[src/rtl/code_group_aligner_if.sv]
// rtl/code_group_aligner_if.sv - line-bit input and framed code-group output bundle
interface code_group_aligner_if #(
    parameter int CG_WIDTH = 10
);
    logic                rx_bit;
    logic                rx_bit_valid;
    logic                code_sync_status;
    logic [CG_WIDTH-1:0] pudi;
    logic                indicate;
    logic                aligned;
    logic                realign;

    modport master (
        output rx_bit, rx_bit_valid, code_sync_status,
        input  pudi, indicate, aligned, realign
    );

    modport slave (
        input  rx_bit, rx_bit_valid, code_sync_status,
        output pudi, indicate, aligned, realign
    );
endinterface

[src/rtl/code_group_aligner.sv]
// rtl/code_group_aligner.sv - comma-based bit-serial code-group framer
module code_group_aligner #(
    parameter int CG_WIDTH    = 10,
    parameter int LOCK_COMMAS = 3,
    parameter int MISS_LIMIT  = 4
) (
    input  logic                 clk,
    input  logic                 mr_main_reset,
    code_group_aligner_if.slave  bus
);

    typedef enum logic [1:0] {SEARCH, CONFIRM, LOCKED} state_t;

    localparam logic [3:0] LOCK_N   = 4'(LOCK_COMMAS);
    localparam logic [3:0] MISS_N   = 4'(MISS_LIMIT);
    localparam logic [3:0] LAST_BIT = 4'(CG_WIDTH - 1);
    localparam logic [3:0] FILL_MAX = 4'(CG_WIDTH);

    state_t              state_q;
    logic [CG_WIDTH-1:0] sreg_q;
    logic [CG_WIDTH-1:0] sreg_d;
    logic [3:0]          bit_cnt_q;
    logic [3:0]          bit_cnt_d;
    logic [3:0]          fill_q;
    logic [3:0]          conf_cnt_q;
    logic [3:0]          miss_cnt_q;
    logic                sync_q;
    logic [CG_WIDTH-1:0] pudi_q;
    logic                indicate_q;
    logic                aligned_q;
    logic                realign_q;

    logic at_bnd;
    logic comma;
    logic sync_loss;

    always_comb begin
        sreg_d    = {sreg_q[CG_WIDTH-2:0], bus.rx_bit};
        at_bnd    = (bit_cnt_q == LAST_BIT);
        bit_cnt_d = at_bnd ? 4'd0 : bit_cnt_q + 4'd1;
        // the bit being shifted now completes the fill when fill_q is one short
        comma     = (fill_q >= LAST_BIT) &&
                    ((sreg_d[CG_WIDTH-1:CG_WIDTH-7] == 7'b0011111) ||
                     (sreg_d[CG_WIDTH-1:CG_WIDTH-7] == 7'b1100000));
        sync_loss = sync_q && !bus.code_sync_status;
    end

    always_ff @(posedge clk or posedge mr_main_reset) begin
        if (mr_main_reset) begin
            state_q    <= SEARCH;
            sreg_q     <= '0;
            bit_cnt_q  <= '0;
            fill_q     <= '0;
            conf_cnt_q <= '0;
            miss_cnt_q <= '0;
            sync_q     <= 1'b0;
            pudi_q     <= '0;
            indicate_q <= 1'b0;
            aligned_q  <= 1'b0;
            realign_q  <= 1'b0;
        end else begin
            sync_q     <= bus.code_sync_status;
            indicate_q <= 1'b0;
            realign_q  <= 1'b0;
            if (bus.rx_bit_valid) begin
                sreg_q <= sreg_d;
                if (fill_q != FILL_MAX) fill_q <= fill_q + 4'd1;
            end
            // sync loss wins over any comma or emission on the same bit
            if (sync_loss) begin
                if (state_q != SEARCH) begin
                    state_q    <= SEARCH;
                    aligned_q  <= 1'b0;
                    conf_cnt_q <= '0;
                    miss_cnt_q <= '0;
                    bit_cnt_q  <= '0;
                end
            end else if (bus.rx_bit_valid) begin
                bit_cnt_q <= bit_cnt_d;
                case (state_q)
                    SEARCH: begin
                        if (comma) begin
                            pudi_q     <= sreg_d;
                            indicate_q <= 1'b1;
                            realign_q  <= 1'b1;
                            bit_cnt_q  <= '0;
                            conf_cnt_q <= 4'd1;
                            if (LOCK_N <= 4'd1) begin
                                state_q   <= LOCKED;
                                aligned_q <= 1'b1;
                            end else begin
                                state_q   <= CONFIRM;
                            end
                        end
                    end
                    CONFIRM: begin
                        if (comma && !at_bnd) begin
                            pudi_q     <= sreg_d;
                            indicate_q <= 1'b1;
                            realign_q  <= 1'b1;
                            bit_cnt_q  <= '0;
                            conf_cnt_q <= 4'd1;
                        end else if (at_bnd) begin
                            pudi_q     <= sreg_d;
                            indicate_q <= 1'b1;
                            if (comma) begin
                                conf_cnt_q <= conf_cnt_q + 4'd1;
                                if (conf_cnt_q + 4'd1 >= LOCK_N) begin
                                    state_q    <= LOCKED;
                                    aligned_q  <= 1'b1;
                                    miss_cnt_q <= '0;
                                end
                            end
                        end
                    end
                    LOCKED: begin
                        if (comma && !at_bnd) begin
                            if (miss_cnt_q + 4'd1 >= MISS_N) begin
                                pudi_q     <= sreg_d;
                                indicate_q <= 1'b1;
                                realign_q  <= 1'b1;
                                bit_cnt_q  <= '0;
                                conf_cnt_q <= 4'd1;
                                miss_cnt_q <= '0;
                                aligned_q  <= 1'b0;
                                state_q    <= CONFIRM;
                            end else begin
                                miss_cnt_q <= miss_cnt_q + 4'd1;
                            end
                        end else if (at_bnd) begin
                            pudi_q     <= sreg_d;
                            indicate_q <= 1'b1;
                            if (comma) miss_cnt_q <= '0;
                        end
                    end
                    default: state_q <= SEARCH;
                endcase
            end
        end
    end

    assign bus.pudi     = pudi_q;
    assign bus.indicate = indicate_q;
    assign bus.aligned  = aligned_q;
    assign bus.realign  = realign_q;

endmodule

[src/flat_wrapper.sv]
// flat-port wrapper written by rule: the top's interface ports become plain ports
module code_group_aligner_flat 
#(
    parameter int CG_WIDTH    = 10,
    parameter int LOCK_COMMAS = 3,
    parameter int MISS_LIMIT  = 4
)
  (clk, mr_main_reset, bus_rx_bit, bus_rx_bit_valid, bus_code_sync_status, bus_pudi, bus_indicate, bus_aligned, bus_realign);
  code_group_aligner_if #(.CG_WIDTH(CG_WIDTH)) bus_i ();
  input  logic clk;
  input  logic mr_main_reset;
  input wire logic [$bits(bus_i.rx_bit)-1:0] bus_rx_bit;
  input wire logic [$bits(bus_i.rx_bit_valid)-1:0] bus_rx_bit_valid;
  input wire logic [$bits(bus_i.code_sync_status)-1:0] bus_code_sync_status;
  output wire logic [$bits(bus_i.pudi)-1:0] bus_pudi;
  output wire logic [$bits(bus_i.indicate)-1:0] bus_indicate;
  output wire logic [$bits(bus_i.aligned)-1:0] bus_aligned;
  output wire logic [$bits(bus_i.realign)-1:0] bus_realign;
  assign bus_i.rx_bit = bus_rx_bit;
  assign bus_i.rx_bit_valid = bus_rx_bit_valid;
  assign bus_i.code_sync_status = bus_code_sync_status;
  assign bus_pudi = bus_i.pudi;
  assign bus_indicate = bus_i.indicate;
  assign bus_aligned = bus_i.aligned;
  assign bus_realign = bus_i.realign;
  code_group_aligner #(.CG_WIDTH(CG_WIDTH), .LOCK_COMMAS(LOCK_COMMAS), .MISS_LIMIT(MISS_LIMIT)) u_core (.clk(clk), .mr_main_reset(mr_main_reset), .bus(bus_i));
endmodule
[config.mk]
export PLATFORM = ihp-sg13g2
export DESIGN_NAME = code_group_aligner_flat
export DESIGN_NICKNAME = d
export VERILOG_FILES = /design/src/rtl/code_group_aligner_if.sv /design/src/rtl/code_group_aligner.sv /design/src/flat_wrapper.sv
export SDC_FILE = /design/constraint.sdc
export NUM_CORES = 1
export LEC_CHECK = 0
export CAP_MARGIN = 20
export CORE_ASPECT_RATIO = 0.9
export CORE_MARGIN = 20
export CORE_UTILIZATION = 55
export CTS_BUF_LIST = sg13g2_buf_16
export DETAILED_ROUTE_END_ITERATION = 6
export DONT_BUFFER_PORTS = 1
export PLACE_DENSITY = 0.74
export SLEW_MARGIN = 20
export SYNTH_ARGS = -nofsm -noshare
export SYNTH_HDL_FRONTEND = slang
export SYNTH_SLANG_ARGS = --single-unit
[constraint.sdc]
create_clock -name clk -period 4.1 [get_ports clk]
set_input_delay 1.23 -clock clk [delete_from_list [all_inputs] [get_ports clk]]
set_output_delay 1.23 -clock clk [all_outputs]
set_load 0.01 [all_outputs]
==> After elaboration in Yosys (flattened, before gate mapping) <==
Cells that the tools add are included.
{ "totals": {"register_bits": 41, "output_inout_bits": 13} }
{ "op_classes": {"add_sub_neg": 4, "magnitude_cmp": 3, "eq_ne": 20, "muxes": 69, "bitwise_logic": 1, "reduce_logical": 19} }
{ "op_table": {"columns": ["cell", "n"], "rows": [
  ["two-way mux 4 bit", 26],
  ["two-way mux 10 bit", 5],
  ["one-hot mux 10 bit (3 select lines)", 1],
  ["AND reduction 9 bit", 3],
  ["one-hot mux 4 bit (3 select lines)", 2],
  ["two-way mux 1 bit", 20],
  ["two-way mux 2 bit", 10],
  ["inequality test 3 x 1 -> 1 bit, second input constant", 6],
  ["adder 4 x 1 -> 4 bit, second input constant", 4],
  ["inequality test 4 x 1 -> 1 bit, second input constant", 4],
  ["one-hot mux 4 bit (2 select lines)", 1],
  ["AND reduction 8 bit", 1],
  ["equality test 7 x 5 -> 1 bit, second input constant", 1],
  ["equality test 7 bit, second input constant", 1],
  ["one-hot mux 1 bit (3 select lines)", 2],
  ["one-hot mux 2 bit (3 select lines)", 1],
  ["nonzero test 3 bit", 2],
  ["AND reduction 5 bit", 1],
  ["equality test 4 bit, second input constant", 1],
  [">= comparator 4 x 2 -> 1 bit, second input constant", 1],
  [">= comparator 4 x 3 -> 1 bit, second input constant", 1],
  [">= comparator 4 bit, second input constant", 1],
  ["inequality test 4 bit, second input constant", 1],
  ["AND reduction 2 bit", 2],
  ["other kinds (14)", 18]
]} }

==> Depth between registers and ports, before layout <==
{ "logic_depth": {"depth_word": 9, "depth_mapped": 7, "mapped_depth_nobuf": 6} }

==> Worst setup path before layout <==
No wires, ideal clock.
{ "synth_path": {"path_type": "input-to-reg", "startpoint": "input port bus_code_sync_status", "endpoint": "register u_core.pudi_q[5] (netlist: u_core.bus.pudi[5])", "setup_time_ns": 0.122, "t_arrival_ns": 1.939, "t_required_ns": 3.978, "setup_slack_ns": 2.039, "stages": 5, "n_path_buf": 1, "cell_sequence": "nand2b_1 nand2_1 nor4_2 buf_8 mux2_1"} }
{ "synth_between": {"elab_chain_len": 4} }
{ "synth_rtl": {"columns": ["element", "line", "rtl"], "rows": [
  ["from (decl)", "flat_wrapper.sv:14", "input wire logic [$bits(bus_i.code_sync_status)-1:0] bus_code_sync_status;"],
  ["zero test 1 bit", "code_group_aligner.sv:45", "sync_loss = sync_q && !bus.code_sync_status;"],
  ["logical AND 1 bit", "code_group_aligner.sv:45", null],
  ["inverter 1 bit (no source line)", null, null],
  ["AND reduction 5 bit (no source line)", null, null],
  ["to (signal assigned)", "code_group_aligner.sv:83", "pudi_q <= sreg_d;"],
  ["to (signal assigned)", "code_group_aligner.sv:98", "pudi_q <= sreg_d;"],
  ["to (signal assigned)", "code_group_aligner.sv:104", "pudi_q <= sreg_d;"],
  ["to (decl)", "code_group_aligner.sv:28", "logic [CG_WIDTH-1:0] pudi_q;"]
]} }
No other way between the ends.
A chain may end at the register's enable or synchronous reset.

==> Final worst setup path <==
{ "layout_path": {"startpoint": "input port bus_code_sync_status", "endpoint": "register u_core.pudi_q[6] (netlist: u_core.bus.pudi[6])"} }
Same word-level chain as after synthesis.

==> results.py <==
metrics = {
    "status": {
        "status": "completed",
    },
    "cells_and_area": {
        "antenna_cells": 0,
        "fill_cells": 283,
        "syn_to_final_growth_pct": 11.7,
        "nNetsFinal": 211,
        "stdcell_count": 205,
        "drive_above_1_share_pct": 7.80,
    },
    "global_routing": {
        "grt_pass1_wl_um": 9060,
        "grt_usage_pct": 5.48,
        "grt_pass1_vias": 1498,
        "grt_max_degree": 20,
        "overflow": 0,
        "antenna_found_initial": 0,
    },
    "sta": {
        "tightestPinTransition_ns": 0.291,
        "finalMaxSlewViolations": 0,
        "period_minus_slack_ns": 2.18,
        "max_freq_mhz": 459,
        "setup_viol": 0,
        "max_slew_margin_pct": 88.4,
        "finClkSkew_ns": 0.00244,
        "fin_crit_sh_pct": 53.2,
        "rsz0062_at_grt": "false",
        "fin_setup_tns_ns": 0,
        "hold_viol_final": 0,
        "drv_fanout": 0,
    },
    "floorplanning": {
        "taps": 0,
        "start_util_pct": 58.7,
        "ios": 18,
        "dieArea_um2": 14500,
        "design.core.area_um2": 6070,
        "dieHeight_um": 116,
        "rows": 19,
        "die_w_um": 125,
    },
    "setup_path": {
        "reg2reg_depth": 7,
        "critPathMaxFanout": 8,
        "timing.rr.end": "u_core.bus.pudi[6]",
        "end_kind": "register",
        "crit_chain": "nand2b_1 > nand2_1 > nor4_2 > buf_1 > mux2_1",
        "critPathArrivalTime_ns": 2.22,
        "critical_path_class": "primary input to register",
        "rr_startpoint": "u_core.sreg_q[5]",
        "rrSetupSlack_ns": 2.36,
        "cpMaxStageDelayCell": "buf_1",
        "critPathLaunchType": "primary input",
        "max_stage_delay_ns": 0.26,
        "required_ns": 4.14,
    },
    "synthesis": {
        "syn_nets": 197,
        "synthMostInstantiatedCell": "dfrbpq_1",
        "yosys-top-cells-area": "dfrbpq_1 54%, mux2_1 8.7%, nand2_1 4.1%",
        "ys_warn_count": 1,
        "yosysSeqAreaShare_pct": 53.6,
        "syn_inst": 192,
        "synth.top_cells.by_count": "39 x dfrbpq_1, 20 x nand2_1, 17 x mux2_1",
        "ys.flop_type": "dfrbpq_1",
        "synth-seq-cells": 39,
        "ys_types": 29,
        "synth_top_area_cell": "dfrbpq_1",
        "syn_avg_cell_area_um2": 18.6,
        "netlist_area_um2": 3560,
        "synth_top_area_share_pct": 53.6,
    },
    "placed_design": {
        "place_inst": 195,
        "post-dp-hpwl_um": 3910,
        "place_congestion": 0.494,
        "port-buffer-count": 0,
    },
    "power": {
        "seqPwrFrac_pct": 56.5,
        "switching_share_pct": 18.5,
        "power.internal_mw": 1.03,
        "clkPwrFrac_pct": 34.5,
        "power_frac_comb_pct": 9.0,
        "peakVddDrop_mv": 2.56,
        "p_switching_uw": 234,
        "leakage_nw": 158,
        "power.density_nw_per_um2": 318,
    },
    "detailed_routing": {
        "ant_nets": 0,
        "routedWlPerCell_um": 26.1,
        "drtIter0Drc": 59,
        "drc": 0,
        "vias_per_cell": 7.22,
        "drt-pass1-iter-count": 4,
        "wl_um": 5350,
        "via_count": 1481,
    },
    "clock_network": {
        "cts_setup_buffers": 0,
        "cts.clk_slew.worst_paths_ns": 0.02,
        "clk_path_buf_depth": 2,
        "cts-hold-fix-buffers": 0,
        "numCtsBuffers": 9,
        "clk_latency_ns": 0.16,
        "htree_levels": 3,
        "clock-sinks": 39,
        "cts_tree": "done",
        "ctsRootBufferMaster": "buf_16",
        "ctsResizeCount": 0,
    },
    "run": {
        "cap_violations": 0,
    },
    "worst_hold_path": {
        "min_path_cells": 1,
        "hp-class": "register to register",
        "min-delay-start": "u_core.fill_q[3]",
        "hold_end": "u_core.fill_q[3]",
    },
}
==> worst max path at each step <==
| stage | from | end | slack (ns) | cells after the start |
|---|---|---|---|---|
| global route | bus_code_sync_status | u_core.bus.pudi[1] | 1.85 | 5 |
| finish | bus_code_sync_status | u_core.bus.pudi[6] | 1.92 | 5 |
| floorplan | mr_main_reset | u_core.bit_cnt_q[0] | 1.98 | 1 |
| detailed placement | bus_code_sync_status | u_core.bus.pudi[2] | 1.77 | 5 |
| global placement | bus_code_sync_status | u_core.bus.pudi[0] | 1.80 | 5 |
| CTS | bus_code_sync_status | u_core.bus.pudi[1] | 1.93 | 5 |
==> sequential cells by signal, indices dropped and copies added, names as in the netlist <==
register	flops
u_core.bus.pudi	10
u_core.sreg_q	9
u_core.sync_q	1
u_core.miss_cnt_q	2
u_core.state_q	2
u_core.fill_q	4
u_core.conf_cnt_q	4
u_core.bit_cnt_q	4
u_core.bus.realign	1
u_core.bus.indicate	1
u_core.bus.aligned	1
==> worst max-delay path: cells and delay by family <==
kind          cells  cell delay (ns)
mux               1             0.21
simple gates      3             0.51
buf+inv           1             0.26
==> power groups by stage <==
stage / registers (mW) / clock network (mW) / logic (mW)
global placement: 0.714 / 0 / 0.109
CTS: 0.717 / 0.441 / 0.113
detailed placement: 0.720 / 0 / 0.113
finish: 0.715 / 0.436 / 0.114
floorplan: 0.697 / 0 / 0.100
global route: 0.728 / 0.455 / 0.127
==> cell usage in the layout (no fill, tap or decap), types with 9 or more instances in the layout <==
master / synthesis / routed
nand2_1: 20 / 20
dfrbpq_1: 39 / 39
nor2_1: 10 / 10
a21oi_1: 12 / 12
mux2_1: 17 / 17
nand4_1: 9 / 9
inv_1: 8 / 9
buf_16: 0 / 9
o21ai_1: 16 / 16
buf_1: 4 / 9
==> final cells by class <==
class	count	area [um^2]	area share, %
Clock buffer	9	408	10.3
Sequential cell	39	1910	48.0
Timing Repair Buffer	9	65.3	1.64
Multi-Input combinational cell	139	1550	38.9
Inverter	8	43.5	1.09
Clock inverter	1	5.44	0.137
==> kinds of logic (layout without fill, tap and decap cells) <==
kind of cell / count (synthesis) / count (layout) / share of synthesized area [%]
compound gates: 43 / 43 / 12.5
flops: 39 / 39 / 53.6
mux: 20 / 20 / 10.3
xor+xnor: 3 / 3 / 1.22
buf+inv: 14 / 27 / 2.95
simple gates: 73 / 73 / 19.4
==> layer usage <==
layer / vias up / GRT usage, % / part of all wire, % / routed length, um
Metal5: - / 0 / 0.28 / 15
Metal4: 4 / 0.192 / 4.4 / 236
Metal3: 51 / 8.81 / 45 / 2430
Metal2: 676 / 13.5 / 50 / 2670
Metal1: 750 / - / - / -
==> through the flow <==
| step | setup WS (ns) | total power, mW | hold WS [ns] | cell area (um^2) | util [%] |
|---|---|---|---|---|---|
| finish | 1.92 | 1.26 | 0.303 | 3980 | 65.6 |
| global route | 1.85 | 1.31 | 0.316 | 3980 | 65.6 |
| CTS | 1.93 | 1.27 | 0.306 | 3980 | 65.6 |
| detailed placement | 1.77 | 0.832 | 0.300 | 3570 | 58.8 |
| global placement | 1.80 | 0.823 | 0.294 | 3570 | 58.8 |
| floorplan | 1.98 | 0.797 | 0.279 | 3560 | - |
Note: power is estimated with default switching activity, not from simulation.
